**src/rtl/up_pkg.sv**
```systemverilog
// rtl/up_pkg.sv - shared opcodes, ALU codes, bus sources and FSM encoding for the 4-bit uP sequencer
package up_pkg;

    localparam logic [3:0] OP_JC    = 4'h0;
    localparam logic [3:0] OP_JNC   = 4'h1;
    localparam logic [3:0] OP_CMPI  = 4'h2;
    localparam logic [3:0] OP_CMPM  = 4'h3;
    localparam logic [3:0] OP_LIT   = 4'h4;
    localparam logic [3:0] OP_IN    = 4'h5;
    localparam logic [3:0] OP_LD    = 4'h6;
    localparam logic [3:0] OP_ST    = 4'h7;
    localparam logic [3:0] OP_JZ    = 4'h8;
    localparam logic [3:0] OP_JNZ   = 4'h9;
    localparam logic [3:0] OP_ADDI  = 4'hA;
    localparam logic [3:0] OP_ADDM  = 4'hB;
    localparam logic [3:0] OP_JMP   = 4'hC;
    localparam logic [3:0] OP_OUT   = 4'hD;
    localparam logic [3:0] OP_NANDI = 4'hE;
    localparam logic [3:0] OP_NANDM = 4'hF;

    typedef enum logic [2:0] {
        ALU_NOP  = 3'd0,
        ALU_PASS = 3'd1,
        ALU_CMP  = 3'd2,
        ALU_ADD  = 3'd3,
        ALU_NAND = 3'd4
    } alu_op_t;

    localparam logic [1:0] SRC_OPRND = 2'b00;
    localparam logic [1:0] SRC_RAM   = 2'b01;
    localparam logic [1:0] SRC_PB    = 2'b10;
    localparam logic [1:0] SRC_ACCU  = 2'b11;

    localparam logic [1:0] ST_IDLE     = 2'd0;
    localparam logic [1:0] ST_FETCH    = 2'd1;
    localparam logic [1:0] ST_EXEC     = 2'd2;
    localparam logic [1:0] ST_MEM_WAIT = 2'd3;

    typedef struct packed {
        logic      pc_inc;
        logic      pc_load;
        logic      acc_load;
        logic      flags_load;
        logic      ram_cs;
        logic      ram_we;
        logic      out_load;
        logic      is_mem;
        alu_op_t   alu_op;
        logic [1:0] src_sel;
    } ctrl_t;

    function automatic logic is_mem_op(input logic [3:0] op);
        return (op == OP_CMPM) || (op == OP_LD) || (op == OP_ST) ||
               (op == OP_ADDM) || (op == OP_NANDM);
    endfunction

endpackage

```
**src/rtl/up_ctrl_seq_if.sv**
```systemverilog
// rtl/up_ctrl_seq_if.sv - control bus between the sequencer and the uP datapath/RAM
interface up_ctrl_seq_if;
    import up_pkg::*;

    logic       run;
    logic       step;
    logic [3:0] instr;
    logic       c_flag;
    logic       z_flag;
    logic       ram_ready;

    logic       phase;
    logic       fetch_en;
    logic       pc_inc;
    logic       pc_load;
    logic       acc_load;
    logic       flags_load;
    alu_op_t    alu_op;
    logic [1:0] src_sel;
    logic       ram_cs;
    logic       ram_we;
    logic       out_load;
    logic       ram_err;
    logic       busy;

    modport master (
        input  run, step, instr, c_flag, z_flag, ram_ready,
        output phase, fetch_en, pc_inc, pc_load, acc_load, flags_load,
               alu_op, src_sel, ram_cs, ram_we, out_load, ram_err, busy
    );

    modport slave (
        output run, step, instr, c_flag, z_flag, ram_ready,
        input  phase, fetch_en, pc_inc, pc_load, acc_load, flags_load,
               alu_op, src_sel, ram_cs, ram_we, out_load, ram_err, busy
    );

endinterface

```
**src/rtl/up_ctrl_decode.sv**
```systemverilog
// rtl/up_ctrl_decode.sv - combinational opcode + flags to execute-phase strobe vector
module up_ctrl_decode
    import up_pkg::*;
(
    input  logic [3:0] instr,
    input  logic       c_flag,
    input  logic       z_flag,
    output ctrl_t      ctrl
);

    always_comb begin
        ctrl.pc_inc     = 1'b0;
        ctrl.pc_load    = 1'b0;
        ctrl.acc_load   = 1'b0;
        ctrl.flags_load = 1'b0;
        ctrl.ram_cs     = 1'b0;
        ctrl.ram_we     = 1'b0;
        ctrl.out_load   = 1'b0;
        ctrl.is_mem     = is_mem_op(instr);
        ctrl.alu_op     = ALU_NOP;
        ctrl.src_sel    = SRC_OPRND;

        case (instr)
            // conditional branches: a not-taken branch just steps past the operand
            OP_JC: begin
                ctrl.pc_load = c_flag;
                ctrl.pc_inc  = ~c_flag;
            end
            OP_JNC: begin
                ctrl.pc_load = ~c_flag;
                ctrl.pc_inc  = c_flag;
            end
            OP_JZ: begin
                ctrl.pc_load = z_flag;
                ctrl.pc_inc  = ~z_flag;
            end
            OP_JNZ: begin
                ctrl.pc_load = ~z_flag;
                ctrl.pc_inc  = z_flag;
            end
            OP_JMP: ctrl.pc_load = 1'b1;
            OP_CMPI: begin
                ctrl.alu_op     = ALU_CMP;
                ctrl.flags_load = 1'b1;
            end
            OP_LIT: begin
                ctrl.alu_op   = ALU_PASS;
                ctrl.acc_load = 1'b1;
            end
            OP_IN: begin
                ctrl.alu_op   = ALU_PASS;
                ctrl.src_sel  = SRC_PB;
                ctrl.acc_load = 1'b1;
            end
            OP_ADDI: begin
                ctrl.alu_op     = ALU_ADD;
                ctrl.acc_load   = 1'b1;
                ctrl.flags_load = 1'b1;
            end
            OP_NANDI: begin
                ctrl.alu_op     = ALU_NAND;
                ctrl.acc_load   = 1'b1;
                ctrl.flags_load = 1'b1;
            end
            OP_OUT: begin
                ctrl.src_sel  = SRC_ACCU;
                ctrl.out_load = 1'b1;
            end
            OP_CMPM: begin
                ctrl.ram_cs     = 1'b1;
                ctrl.src_sel    = SRC_RAM;
                ctrl.alu_op     = ALU_CMP;
                ctrl.flags_load = 1'b1;
            end
            OP_LD: begin
                ctrl.ram_cs   = 1'b1;
                ctrl.src_sel  = SRC_RAM;
                ctrl.alu_op   = ALU_PASS;
                ctrl.acc_load = 1'b1;
            end
            OP_ST: begin
                ctrl.ram_cs  = 1'b1;
                ctrl.ram_we  = 1'b1;
                ctrl.src_sel = SRC_ACCU;
            end
            OP_ADDM: begin
                ctrl.ram_cs     = 1'b1;
                ctrl.src_sel    = SRC_RAM;
                ctrl.alu_op     = ALU_ADD;
                ctrl.acc_load   = 1'b1;
                ctrl.flags_load = 1'b1;
            end
            OP_NANDM: begin
                ctrl.ram_cs     = 1'b1;
                ctrl.src_sel    = SRC_RAM;
                ctrl.alu_op     = ALU_NAND;
                ctrl.acc_load   = 1'b1;
                ctrl.flags_load = 1'b1;
            end
            default: ;
        endcase
    end

endmodule

```
**src/rtl/up_ctrl_seq.sv**
```systemverilog
// rtl/up_ctrl_seq.sv - fetch/execute sequencer with RAM wait states, timeout and single-step
module up_ctrl_seq
    import up_pkg::*;
#(
    parameter int unsigned WAIT_MAX = 15,
    parameter int unsigned WAIT_W   = 4
)(
    input  logic          clock,
    input  logic          reset,
    up_ctrl_seq_if.master bus
);

    logic [1:0]        state;
    logic [1:0]        state_nxt;
    logic [WAIT_W-1:0] wait_cnt;
    logic              ram_err_q;
    logic              step_q;
    logic              step_edge;
    logic              timeout;
    logic              mem_ok;
    logic              done;
    ctrl_t             dec;

    up_ctrl_decode u_decode (
        .instr  (bus.instr),
        .c_flag (bus.c_flag),
        .z_flag (bus.z_flag),
        .ctrl   (dec)
    );

    // step_q follows step every cycle, so an edge seen while busy is already stale by IDLE
    assign step_edge = bus.step & ~step_q;
    assign timeout   = (state == ST_MEM_WAIT) && (wait_cnt == WAIT_W'(WAIT_MAX));
    assign mem_ok    = bus.ram_ready & ~timeout;

    always_comb begin
        done = 1'b0;
        case (state)
            ST_EXEC:     done = ~dec.is_mem | bus.ram_ready;
            ST_MEM_WAIT: done = bus.ram_ready | timeout;
            default:     done = 1'b0;
        endcase
    end

    always_comb begin
        state_nxt = state;
        case (state)
            ST_IDLE:  if (bus.run || step_edge) state_nxt = ST_FETCH;
            ST_FETCH: state_nxt = ST_EXEC;
            ST_EXEC, ST_MEM_WAIT: begin
                if (done)
                    state_nxt = bus.run ? ST_FETCH : ST_IDLE;
                else
                    state_nxt = ST_MEM_WAIT;
            end
            default: state_nxt = ST_IDLE;
        endcase
    end

    always_ff @(posedge clock or negedge reset) begin
        if (!reset) begin
            state     <= ST_IDLE;
            wait_cnt  <= '0;
            ram_err_q <= 1'b0;
            step_q    <= 1'b0;
        end else begin
            state  <= state_nxt;
            step_q <= bus.step;
            if (state == ST_MEM_WAIT && !done)
                wait_cnt <= wait_cnt + 1'b1;
            else
                wait_cnt <= '0;
            if (timeout)
                ram_err_q <= 1'b1;
        end
    end

    // outputs decode straight from state so an async reset clears them in the same cycle
    always_comb begin
        bus.phase      = 1'b0;
        bus.fetch_en   = 1'b0;
        bus.pc_inc     = 1'b0;
        bus.pc_load    = 1'b0;
        bus.acc_load   = 1'b0;
        bus.flags_load = 1'b0;
        bus.alu_op     = ALU_NOP;
        bus.src_sel    = SRC_OPRND;
        bus.ram_cs     = 1'b0;
        bus.ram_we     = 1'b0;
        bus.out_load   = 1'b0;
        case (state)
            ST_FETCH: begin
                bus.fetch_en = 1'b1;
                bus.pc_inc   = 1'b1;
            end
            ST_EXEC, ST_MEM_WAIT: begin
                bus.phase      = 1'b1;
                bus.pc_inc     = dec.pc_inc;
                bus.pc_load    = dec.pc_load;
                bus.alu_op     = dec.alu_op;
                bus.src_sel    = dec.src_sel;
                bus.ram_cs     = dec.ram_cs;
                bus.ram_we     = dec.ram_we;
                bus.out_load   = dec.out_load;
                bus.acc_load   = dec.acc_load & (~dec.is_mem | mem_ok);
                bus.flags_load = dec.flags_load & (~dec.is_mem | mem_ok);
            end
            default: ;
        endcase
    end

    assign bus.ram_err = ram_err_q;
    assign bus.busy    = (state != ST_IDLE);

endmodule

```
**src/flat_wrapper.sv**
```systemverilog
// flat-port wrapper written by rule: the top's interface ports become plain ports
module up_ctrl_seq_flat import up_pkg::*;
#(
    parameter int unsigned WAIT_MAX = 15,
    parameter int unsigned WAIT_W   = 4
)
  (clock, reset, bus_run, bus_step, bus_instr, bus_c_flag, bus_z_flag, bus_ram_ready, bus_phase, bus_fetch_en, bus_pc_inc, bus_pc_load, bus_acc_load, bus_flags_load, bus_alu_op, bus_src_sel, bus_ram_cs, bus_ram_we, bus_out_load, bus_ram_err, bus_busy);
  up_ctrl_seq_if bus_i ();
  input  logic clock;
  input  logic reset;
  input wire logic [$bits(bus_i.run)-1:0] bus_run;
  input wire logic [$bits(bus_i.step)-1:0] bus_step;
  input wire logic [$bits(bus_i.instr)-1:0] bus_instr;
  input wire logic [$bits(bus_i.c_flag)-1:0] bus_c_flag;
  input wire logic [$bits(bus_i.z_flag)-1:0] bus_z_flag;
  input wire logic [$bits(bus_i.ram_ready)-1:0] bus_ram_ready;
  output wire logic [$bits(bus_i.phase)-1:0] bus_phase;
  output wire logic [$bits(bus_i.fetch_en)-1:0] bus_fetch_en;
  output wire logic [$bits(bus_i.pc_inc)-1:0] bus_pc_inc;
  output wire logic [$bits(bus_i.pc_load)-1:0] bus_pc_load;
  output wire logic [$bits(bus_i.acc_load)-1:0] bus_acc_load;
  output wire logic [$bits(bus_i.flags_load)-1:0] bus_flags_load;
  output wire logic [$bits(bus_i.alu_op)-1:0] bus_alu_op;
  output wire logic [$bits(bus_i.src_sel)-1:0] bus_src_sel;
  output wire logic [$bits(bus_i.ram_cs)-1:0] bus_ram_cs;
  output wire logic [$bits(bus_i.ram_we)-1:0] bus_ram_we;
  output wire logic [$bits(bus_i.out_load)-1:0] bus_out_load;
  output wire logic [$bits(bus_i.ram_err)-1:0] bus_ram_err;
  output wire logic [$bits(bus_i.busy)-1:0] bus_busy;
  assign bus_i.run = bus_run;
  assign bus_i.step = bus_step;
  assign bus_i.instr = bus_instr;
  assign bus_i.c_flag = bus_c_flag;
  assign bus_i.z_flag = bus_z_flag;
  assign bus_i.ram_ready = bus_ram_ready;
  assign bus_phase = bus_i.phase;
  assign bus_fetch_en = bus_i.fetch_en;
  assign bus_pc_inc = bus_i.pc_inc;
  assign bus_pc_load = bus_i.pc_load;
  assign bus_acc_load = bus_i.acc_load;
  assign bus_flags_load = bus_i.flags_load;
  assign bus_alu_op = bus_i.alu_op;
  assign bus_src_sel = bus_i.src_sel;
  assign bus_ram_cs = bus_i.ram_cs;
  assign bus_ram_we = bus_i.ram_we;
  assign bus_out_load = bus_i.out_load;
  assign bus_ram_err = bus_i.ram_err;
  assign bus_busy = bus_i.busy;
  up_ctrl_seq #(.WAIT_MAX(WAIT_MAX), .WAIT_W(WAIT_W)) u_core (.clock(clock), .reset(reset), .bus(bus_i));
endmodule
```
**config.mk**
```make
export PLATFORM = ihp-sg13g2
export DESIGN_NAME = up_ctrl_seq_flat
export DESIGN_NICKNAME = d
export VERILOG_FILES = /design/src/rtl/up_pkg.sv /design/src/rtl/up_ctrl_seq_if.sv /design/src/rtl/up_ctrl_decode.sv /design/src/rtl/up_ctrl_seq.sv /design/src/flat_wrapper.sv
export SDC_FILE = /design/constraint.sdc
export NUM_CORES = 1
export LEC_CHECK = 0
export ABC_AREA = 1
export BUFFER_PORTS_ARGS = -buffer_cell sg13g2_buf_2
export CORE_AREA = 24 24 87 90
export CTS_BUF_LIST = sg13g2_buf_8
export DETAILED_ROUTE_END_ITERATION = 16
export DIE_AREA = 0 0 111 114
export SLEW_MARGIN = 20
export SYNTH_ARGS = -nofsm -noshare
export SYNTH_HDL_FRONTEND = slang
export SYNTH_SLANG_ARGS = --single-unit
export TNS_END_PERCENT = 10
```
**constraint.sdc**
```tcl
create_clock -name clock -period 1.05 [get_ports clock]
set_input_delay 0 -clock clock [delete_from_list [all_inputs] [get_ports clock]]
set_output_delay 0 -clock clock [all_outputs]
set_load 0.02 [all_outputs]
```
; ---- Yosys cells after proc, flatten, opt, wreduce, memory -nomap -nowiden
; Index checks and enable logic that the tools add are counted.
[totals]
rom_bits = 0
latch_bits = 0
mem_count = 0
register_bits = 8
word_cells = 84
in_bits = 11
out_inout_bits = 16
ramBits = 0
[classes]
addsub = 1
shift = 0
div_mod_pow = 0
n_mul = 0
reduce_logical = 21
n_bitwise = 12
magnitude_cmp = 0
n_eq_ne = 20
muxes = 26
[ops]
columns = operator, n
row1 = equality test 4 bit (second input constant), 9
row2 = equality test 4 x 3 -> 1 bit (second input constant), 4
row3 = 2-to-1 mux 1 bit, 14
row4 = one-hot mux 2 bit (3 select lines), 2
row5 = one-hot mux 3 bit (4 select lines), 1
row6 = OR reduction 2 bit, 5
row7 = equality test 4 x 2 -> 1 bit (second input constant), 2
row8 = OR reduction 7 bit, 1
row9 = 2-to-1 mux 2 bit, 3
row10 = OR reduction 6 bit, 1
row11 = logical OR 1 bit, 5
row12 = inverter 1 bit, 5
row13 = one-hot mux 1 bit (5 select lines), 1
row14 = OR reduction 5 bit, 1
row15 = adder 4 x 1 -> 4 bit (second input constant), 1
row16 = bitwise AND 1 bit, 4
row17 = equality test 2 bit (second input constant), 2
row18 = equality test 4 x 1 -> 1 bit (second input constant), 1
row19 = logical NOT 4 bit, 1
row20 = 2-to-1 mux 4 bit, 1
row21 = one-hot mux 1 bit (2 select lines), 2
row22 = one-hot mux 1 bit (4 select lines), 1
row23 = OR reduction 4 bit, 1
row24 = 2-to-1 mux 3 bit, 1
row25 = 8 further kinds, 11

; ---- Logic depth before layout (Yosys ltp)
; Gate-level depths: netlist of the first run.
[logic_depth]
word_depth = 11
ltp_mapped = 8
ltp_nobuf = 7

; ---- Hierarchy
; Synthesis of the first run repeated with hierarchy kept, for this count alone.
[hier_totals]
cells_unflattened = 105
area_unflattened_um2 = 1188.4
[modules_own_cells]
columns = module, seq_area_each_um2, area_per_inst_um2, cells_per_inst, instances
row1 = up_ctrl_seq, 391.9, 834.6, 63, 1
row2 = up_ctrl_decode, 0.0, 353.8, 42, 1

; ---- Least setup slack after synthesis of the first run
; Ideal clock, no wire load.
[synth_path]
path_type = register -> output
startpoint = reg u_core.state[1]
endpoint = out bus_src_sel[0]
arrival_ps = 1022
required_ps = 1050
setup_slack_ps = 28
path_buffers = 0
path_stages_with_launch = 4
cell_sequence = dfrbpq_1 > inv_1 > nor4_1 > or2_1
[synth_between]
elab_chain_len = 3
word_cells_on_any_way = 4
classes_between = eq/ne: 2 / mux: 1 / reduce/logical: 1
[synth_rtl]
columns = element, line
row1 = "start, declared", up_ctrl_seq.sv:13  ; logic [1:0] state;
row2 = "start signal, assigned", up_ctrl_seq.sv:67  ; state <= state_nxt;
row3 = equality test 2 bit, up_ctrl_seq.sv:91  ; case (state)
row4 = OR reduction 2 bit *, up_ctrl_seq.sv:91
row5 = 2-to-1 mux 2 bit *, up_ctrl_seq.sv:91
row6 = "end, declared", flat_wrapper.sv:24  ; output wire logic [$bits(bus_i.src_sel)-1:0] bus_src_sel;
; Every way passes the cells marked *; elsewhere a longest branch is shown, timed or not.

; ---- Worst setup path in the final report of the first run
[layout_path]
startpoint = reg u_core.wait_cnt[0]
endpoint = out bus_flags_load
[layout_between]
elab_chain_len = 7
[layout_rtl]
columns = element, line
row1 = "start, declared", up_ctrl_seq.sv:15  ; logic [WAIT_W-1:0] wait_cnt;
row2 = "start signal, assigned", up_ctrl_seq.sv:70  ; wait_cnt <= wait_cnt + 1'b1;
row3 = equality test 4 bit, up_ctrl_seq.sv:33  ; assign timeout = (state == ST_MEM_WAIT) && (wait_cnt == WAIT_W'(WAIT_MAX));
row4 = logical AND 1 bit, up_ctrl_seq.sv:33
row5 = inverter 1 bit, up_ctrl_seq.sv:34  ; assign mem_ok = bus.ram_ready & ~timeout;
row6 = bitwise AND 1 bit, up_ctrl_seq.sv:34
row7 = bitwise OR 1 bit, up_ctrl_seq.sv:106  ; bus.flags_load = dec.flags_load & (~dec.is_mem | mem_ok);
row8 = bitwise AND 1 bit, up_ctrl_seq.sv:106
row9 = 2-to-1 mux 1 bit, up_ctrl_seq.sv:91
row10 = "end, declared", flat_wrapper.sv:22  ; output wire logic [$bits(bus_i.flags_load)-1:0] bus_flags_load;
; No other way between the ends.

==> out/qor.yml, run 1 <==
num_antenna_cells: 0
reg2reg_from: "u_core.wait_cnt[0]"
min_path_type: "in -> reg"
ctsResizeCount: 0
io_buffers: 26
ir_drop_uv: 19780
drt_first_pass_iters: 4
final_nets: 132
die-area_mm2: 0.01265
gp_congestion: 0.5507
postRouteAntennaNets: 0
r2r_cells: 6
gr-total-overflow: 0
grt_setup_unrepaired: "false"
route.detailed.drc: 0
max_freq_ghz: 1.025
grt_max_degree: 9
worst_ep_required_time_ns: 1.05
regToRegSetupSlack_ns: 0.13
yosysMostFrequentCell: "nor2_1"
synth_largest_area_cell: "dfrbpq_1"
taps: 0
startpoint: "u_core.wait_cnt[0]"
finalCriticalPeriod_ns: 0.9760
worst_pin_slew_ns: 0.2038
synth.top_cells.by_area: "dfrbpq_1, nor2_1, nand2_1"
clk_path_buf_depth: 2
wl_per_cell_um: 21.10
drv_fanout: 0
floorplan.initialDensity_pct: 28.91
ys_seq_area_share_pct: 35.64
avgSynthCellArea_um2: 12.94
clkSinkCount: 8
hold_viol: 0
core_mm2: 0.003803
crit_fanout: 4
fin_setup_tns_ns: 0
grt_pass1_wl_um: 3931
critPathKind: "reg -> out"
cts-htree-levels: 1
io_pins: 27
wirelength_um: 2511
grtUsageTotal_pct: 2.843
cts_buffers: 3
synth_top_area_share_pct: 35.64
cts-root-buf: "buf_8"
die_h_um: 114
syn_inst: 85
cts_tree: "done"
syn2layout_area_growth_pct: 27.06
finalSetupViolations: 0
finalCritPeriodShare_pct: 92.95
vias: 656
clkLatencyLatePin_ns: 0.12
crit_path_end_kind: "output pin"
finalPower_uw: 1295
cp-start-kind: "flop"
synth-main-ff-cell: "dfrbpq_1"
die_width_um: 111
synth_seq_cells: 8
path_clk_slew_ns: 0.02
endpoint: "bus_flags_load"
slew_viol_final: 0
vias_per_cell: 5.513
post-route-util_pct: 36.74
antenna_found_initial: 0
instances_no_fill: 119
yosys-top-cells-count: "nor2_1, nand2_1, inv_1, nand3_1, dfrbpq_1"
yosys.cell_types.count: 21
p_leak_uw: 0.1554
drive_gt1_share_pct: 27.73
netlist_area_mm2: 0.001100
r2r-end: "u_core.wait_cnt[2]"
drv_cap: 0
drtIter0Drc: 45
slew_headroom_pct: 91.87
placed_cells: 113
grt_pass1_vias: 661
skew_ns: 0.0001019
yosys_warnings: 1
synth_fp_nets: 96
dp_hpwl_um: 2109
rows: 16
cp_data_arrival_time_ns: 0.98
outcome: "complete, no violations"
powerDensity_mw_per_mm2: 926.9
## registers in the layout (all words and copies together) (netlist names)
signal / cells
u_core.bus.ram_err: 1
u_core.state: 2
u_core.step_q: 1
u_core.wait_cnt: 4
## placed cells by master, fill, tap and decap left out, drive strengths merged
master	n
buf	35
nor2	14
nand2	14
inv	11
nand3	9
dfrbpq	8
a21oi	6
nor4	3
o21ai	3
nor3	3
nand2b	3
nor2b	2
xnor2	2
nand4	2
or2	1
xor2	1
a22oi	1
dlygate4sd3	1
## what timing repair did
item | CTS | global route
hold buffers | 1 | 0
hold endpoints to repair | 1 | 0
endpoints found under the setup margin | 0 | 1
setup buffers | 0 | 2
## per-stage QoR
stage / hold slack [ns] / setup WS [ns] / cell area, um^2
CTS: 0.06635 / 0.06800 / 1383
global placement: 0.09974 / 0.2314 / 1295
detailed placement: 0.1030 / 0.1851 / 1295
finish: 0.06692 / 0.07402 / 1397
floorplan: 0.03223 / 0.02808 / 1100
global route: 0.07248 / 0.0002740 / 1397
## where the power goes
part           switching (uW)  internal [uW]
Combinational             291            177
Clock                    80.0            210
Sequential               33.4            504
Total                     405            890
## cell type report
type / instances / area (um^2)
clock buffers: 3 / 70.76
flip-flops and latches: 8 / 391.9
inverters: 11 / 74.39
fillers: 264 / 2406
repair buffers: 33 / 295.7
multi-input cells: 64 / 564.3
## worst min-delay path by stage
stage	start	to	slack [ns]	depth (start not counted)
after floorplan	bus_step	u_core.step_q	0.03	0
final	bus_run	u_core.state[0]	0.07	3
after CTS	bus_run	u_core.state[0]	0.07	3
after detailed placement	bus_step	u_core.step_q	0.10	1
after global routing	bus_run	u_core.state[0]	0.07	3
after global placement	bus_step	u_core.step_q	0.1	1
## logic make-up after synthesis
logic type | after synthesis | synth area share (%)
compound gates | 10 | 8.413
xor+xnor | 3 | 3.961
buf+inv | 13 | 13.04
flops | 8 | 35.64
simple gates | 51 | 38.95
## per-layer routing
layer	track usage [%]	vias to the layer above	wire (um)
Metal1	-	354	-
Metal5	0	-	0
Metal2	6.865	298	1252
Metal4	0	0	18
Metal3	4.774	4	1239
## worst max-delay path, cell delays in order (launching register included)
cell	delay, ns
dfrbpq_1	0.19
nand2_1	0.08
nor2b_1	0.11
nand3_1	0.18
a21oi_1	0.13
nor3_1	0.06
buf_2	0.11
(Power assumes the default switching activity.)
==> run 2: changes to the inputs <==
clock period = 1.21 ns   (was 1.05 ns; I/O delays follow)
==> out/qor.yml, run 2 (synthesis results as in run 1) <==
die-area_mm2: 0.01265  # unchanged
finalSetupViolations: 0  # unchanged
slew_viol_final: 0  # unchanged
core_mm2: 0.003803  # unchanged
vias: 630  # -4.0%
r2r_cells: 5  # -1
powerDensity_mw_per_mm2: 809.7  # -13%
finalCriticalPeriod_ns: 0.9797
final_common_cell: "buf_2"
grtUsageTotal_pct: 2.777  # -0.066 points
die_h_um: 114  # unchanged
clkLatencyLatePin_ns: 0.12  # about the same
postRouteAntennaNets: 0  # unchanged
antenna_found_initial: 0  # unchanged
most-common-layout-cells: "buf_2, nor2_1, nand2_1"
grt_setup_unrepaired: "false"
hold_slack_ns: 0.06711  # +0.0001998 ns
largest_registers: "u_core.wait_cnt x4, u_core.state x2"
grt_max_degree: 9  # unchanged
p_leak_uw: 0.1578  # +1.5%
clk_path_buf_depth: 2  # unchanged
drv_fanout: 0  # unchanged
dp_hpwl_um: 2089  # -0.97%
cts_tree: "done"
gr-total-overflow: 0  # unchanged
min_path_type: "in -> reg"
switching_share_pct: 31.15  # -0.092 points
path_clk_slew_ns: 0.02  # about the same
worst_pin_slew_ns: 0.2188  # +0.01499 ns
crit_fanout: 4  # unchanged
ir_drop_uv: 7043  # -64%
worst_ep_required_time_ns: 1.21  # +0.16 ns
drt_first_pass_iters: 3  # -1
crit_path_end_kind: "output pin"
wl_per_cell_um: 21.22  # +0.55%
skew_ns: 0.0001934  # +0.00009150 ns
route.detailed.drc: 0  # unchanged
final_nets: 128  # -3.0%
cp_data_arrival_time_ns: 0.98  # about the same
fin_setup_tns_ns: 0  # unchanged
floorplan.initialDensity_pct: 28.91  # unchanged
hold_viol: 0  # unchanged
vias_per_cell: 5.478  # -0.62%
drive_gt1_share_pct: 28.70  # +0.96 points
slew_headroom_pct: 91.28  # -0.60 points
fill_cells: 263  # -0.38%
cts_buffers: 3  # unchanged
largest_reg_flops: 4  # unchanged
worst_hold_path.num_cells: 3  # unchanged
drv_cap: 0  # unchanged
critPathKind: "reg -> out"
p_switching_uw: 345.0  # -15%
wirelength_um: 2440  # -2.8%
grt_pass1_wl_um: 3751  # -4.6%
cts-htree-levels: 1  # unchanged
finalCritPeriodShare_pct: 80.97
syn2layout_area_growth_pct: 24.42
top_register: "u_core.wait_cnt"
grt_pass1_vias: 632  # -4.4%
io_pins: 27  # unchanged
p_int_uw: 762.5  # -14%
drtIter0Drc: 52  # +16%
max_freq_ghz: 1.021
gp_congestion: 0.5582  # +1.4%
rows: 16  # unchanged
io_buffers: 26  # unchanged
p_clk_share_pct: 22.6  # +0.2 points
die_width_um: 111  # unchanged
num_antenna_cells: 0  # unchanged
outcome: "complete, no violations"
cp-start-kind: "flop"
taps: 0  # unchanged
p_comb_share_pct: 34.6  # -1.6 points
seqPwrFrac_pct: 42.8  # +1.3 points
clkSinkCount: 8  # unchanged
cts-root-buf: "buf_8"
run 2: routing by layer:
layer | wire, um | up-vias | GRT usage [%] | part of all wire [%]
Metal1 | - | 346 | - | -
Metal2 | 1223 | 277 | 6.595 | 50
Metal3 | 1210 | 7 | 4.746 | 50
Metal4 | 7 | 0 | 0 | 0.29
Metal5 | 0 | - | 0 | 0
run 2: path summary, 6_finish.rpt:
path	from	end	slack, ns
setup / recovery	u_core.wait_cnt[0]	bus_flags_load	0.23
hold / removal	bus_run	u_core.state[0]	0.07
setup reg to reg	u_core.wait_cnt[0]	u_core.wait_cnt[1]	0.36
hold reg to reg	u_core.wait_cnt[0]	u_core.wait_cnt[0]	0.28
max in group asynchronous	reset	u_core.wait_cnt[3]	1.06
min in group asynchronous	reset	u_core.wait_cnt[1]	0.13
run 2: layout make-up:
type,count,area [um^2],area share (%)
repair buffers,29,266.7,19.50
inverters,11,74.39,5.438
clock buffers,3,70.76,5.172
multi-input cells,64,564.3,41.25
flip-flops and latches,8,391.9,28.65
run 2: what timing repair did:
item,4_1_cts,5_1_grt
endpoints found under the hold margin,1,0
endpoints found under the setup margin,0,0
setup buffers,0,0
hold buffers,1,0
gates resized for setup,0,0
run 2: power by group through the flow:
stage	Clock (uW)	Combinational (uW)	Sequential, uW
after floorplan	0	234	480
after global placement	0	392	474
after detailed placement	0	390	477
after CTS	253	394	475
after global routing	265	435	481
final	250	383	474
run 2: worst max-delay path: stages (launching register included):
cell	delay, ns
dfrbpq_1	0.20
nand2_1	0.09
nor2b_1	0.11
nand3_1	0.16
a21oi_1	0.13
nor3_1	0.07
buf_2	0.11
run 2: per-stage QoR:
step / instances / utilization (%) / total power [uW] / area, um^2 / setup WS [ns]
detailed placement: 111 / 33.68 / 867.2 / 1281 / 0.3657
global placement: 111 / 33.68 / 865.9 / 1281 / 0.3492
CTS: 115 / 35.97 / 1122 / 1368 / 0.2330
finish: 115 / 35.97 / 1108 / 1368 / 0.2303
floorplan: 85 / - / 714.3 / 1100 / 0.1881
global route: 115 / 35.97 / 1182 / 1368 / 0.09831
==> run 3: changes to the inputs <==
ABC_AREA = 0   (was 1)
clock period = 0.8 ns   (was 1.21 ns; I/O delays follow)
==> out/qor.yml, run 3 <==
outcome: "complete, but fails checks"
violations: "negative setup slack"
wirelength_um: 2800  # +15%
path_clk_slew_ns: 0.02  # about the same
ys_seq_area_share_pct: 35.76  # +0.12 points
synth.top_cells.by_area: "dfrbpq_1, nor2_1, nand2_1"
route.metal3.wl_um: 1132  # -6.4%
syn_inst: 78  # -8.2%
fill_cells: 244  # -7.2%
avgSynthCellArea_um2: 14.05  # +8.6%
p_leak_uw: 0.1505  # -4.6%
hold_start: "bus_ram_ready"
largest_reg_flops: 4  # unchanged
pre_cts_slack_ns: 0.05197  # -0.3138 ns
num_antenna_cells: 0  # unchanged
rows: 16  # unchanged
yosys.cell_types.count: 26  # +24%
io_pins: 27  # unchanged
ir_drop_uv: 6661  # -5.4%
clkSinkCount: 8  # unchanged
worst_hold_path.num_cells: 2  # -1
cpPeakStageDelay_ns: 0.20  # about the same
most-common-layout-cells: "buf_2, buf_1, nand2_1, nor2_1, nor2b_1"
fin_setup_tns_ns: -0.08940  # -0.08940 ns
slew_viol_final: 0  # unchanged
clkLatencyLatePin_ns: 0.12  # about the same
cp-start-kind: "flop"
highest_layer: "Metal4"
instances_no_fill: 122  # +6.1%
syn2layout_area_growth_pct: 41.72
clk_path_buf_depth: 2  # unchanged
route.detailed.drc: 0  # unchanged
grtUsageTotal_pct: 3.114  # +0.34 points
grt_setup_unrepaired: "true"
powerDensity_mw_per_mm2: 1132  # +40%
worst_ep_required_time_ns: 0.80  # -0.41 ns
synth_seq_cells: 8  # unchanged
finalSetupViolations: 4  # +4
cp_data_arrival_time_ns: 0.84  # -0.14 ns
core_mm2: 0.003803  # unchanged
wl_per_cell_um: 22.95  # +8.2%
taps: 0  # unchanged
max_freq_ghz: 1.194
synth-main-ff-cell: "dfrbpq_1"
wirelength_metal2_um: 1638  # +34%
postRouteAntennaNets: 0  # unchanged
die_h_um: 114  # unchanged
floorplan.initialDensity_pct: 28.82  # -0.095 points
grt_max_degree: 9  # unchanged
yosys-top-cells-count: "nor2_1, dfrbpq_1, nand2_1"
grt_pass1_vias: 702  # +11%
multi_input_area_um2: 631.4  # +12%
synth_largest_area_cell: "dfrbpq_1"
crit_path_end_kind: "output pin"
r2r-end: "u_core.state[0]"
grt_pass1_wl_um: 4348  # +16%
placed_cells: 109  # -1.8%
slew_headroom_pct: 93.03  # +1.8 points
crit_fanout: 3  # -1
skew_ns: 0.0007610  # +0.0005676 ns
drtIter0Drc: 33  # -37%
wl_metal4_um: 28  # +300%
critPathKind: "reg -> out"
vias: 675  # +7.1%
finalCritPeriodShare_pct: 104.7
min_path_type: "in -> reg"
top_register: "u_core.wait_cnt"
io_buffers: 26  # unchanged
cts-htree-levels: 1  # unchanged
r2r_cells: 6  # +1
regArea_um2: 401.0  # +2.3%
cts_buffers: 3  # unchanged
worstPathCellList: "nand3_1, o21ai_1, a221oi_1, buf_2"
hold_path_end: "u_core.state[1]"
dp_hpwl_um: 2262  # +8.3%
finalCriticalPeriod_ns: 0.8373
die-area_mm2: 0.01265  # unchanged
yosysMostFrequentCell: "nor2_1"
hold_slack_ns: 0.06252  # -0.004599 ns
cts_tree: "done"
synth_fp_nets: 89  # -7.3%
drv_cap: 0  # unchanged
drv_fanout: 0  # unchanged
vias_per_cell: 5.533  # +1.0%
cts-root-buf: "buf_8"
cp_slowest_cell: "dfrbpq_2"
worst_pin_slew_ns: 0.1748  # -0.04396 ns
gr-total-overflow: 0  # unchanged
regToRegSetupSlack_ns: -0.02  # -0.38 ns
final_nets: 135  # +5.5%
netlist_area_mm2: 0.001096  # -0.33%
finalPower_uw: 1757  # +59%
drt_first_pass_iters: 4  # +1
reg2reg_from: "u_core.state[1]"
gp_congestion: 0.4991  # -11%
hold_viol: 0  # unchanged
antenna_found_initial: 0  # unchanged
fin_ws_ns: -0.03727  # -0.2675 ns
final_common_cell: "buf_2"
drive_gt1_share_pct: 37.70  # +9.0 points
yosys_warnings: 1  # unchanged
largest_registers: "u_core.wait_cnt x4, u_core.state x2"
synth_top_area_share_pct: 35.76  # +0.12 points
die_width_um: 111  # unchanged
run 3: cell types whose count changed after synthesis, sizes merged, moves of 3 or more:
cell	delta
nor2b	+5
nand2	-6
nand3	-6
nor2	-5
nor4	-3
inv	-6
a221oi	+3
run 3: worst max path at each step:
| stage | end | from | cells past startpoint |
|---|---|---|---|
| after CTS | bus_acc_load | u_core.state[1] | 4 |
| after global routing | bus_acc_load | u_core.state[1] | 4 |
| final | bus_acc_load | u_core.state[1] | 4 |
| after detailed placement | u_core.state[1] | u_core.state[1] | 4 |
| after floorplan | u_core.state[1] | u_core.state[1] | 4 |
| after global placement | bus_flags_load | u_core.state[1] | 6 |
run 3: layout make-up:
class                   count  share of cell area, %
clock buffers               3                  4.556
inverters                   5                  1.986
multi-input cells          61                  40.65
flip-flops and latches      8                  25.82
repair buffers             45                  26.99
run 3: stage by stage:
| stage | cell area [um^2] | util (%) |
|---|---|---|
| final | 1553 | 40.84 |
| after CTS | 1501 | 39.46 |
| after detailed placement | 1348 | 35.45 |
| after global routing | 1553 | 40.84 |
| after global placement | 1348 | 35.45 |
| after floorplan | 1096 | - |
run 3: power by group:
group / internal (uW) / total (uW) / switching [uW]
Sequential: 646 / 676 / 29.9
Clock: 275 / 376 / 101
Combinational: 311 / 705 / 394
run 3: what timing repair did:
action,4_1_cts,5_1_grt
gates resized for setup,6,9
hold buffers,1,0
endpoints found under the setup margin,4,8
setup buffers,7,2
endpoints found under the hold margin,1,0
pin swaps,4,3
run 3: cell families (layout without fill, tap and decap cells):
group	after synthesis	count (layout)	share of synthesized area, %
buffers and inverters	9	53	8.610
and+or+nand+nor	40	40	32.12
xor gates and xnor gates	5	5	6.623
DFF	8	8	35.76
AOI/OAI and AO/OA	14	14	13.57
muxes	2	2	3.311
run 3: critical path, delay by kind of cell, from the launching register on:
family / cells / cell delay [ns]
and+or+nand+nor: 1 / 0.10
buffers and inverters: 1 / 0.12
DFF: 1 / 0.20
AOI/OAI and AO/OA: 2 / 0.29
run 3: per-layer routing:
metal	track usage, %	vias up
Metal1	-	360
Metal2	8.600	307
Metal3	4.433	8
Metal4	0	0
Metal5	0	-
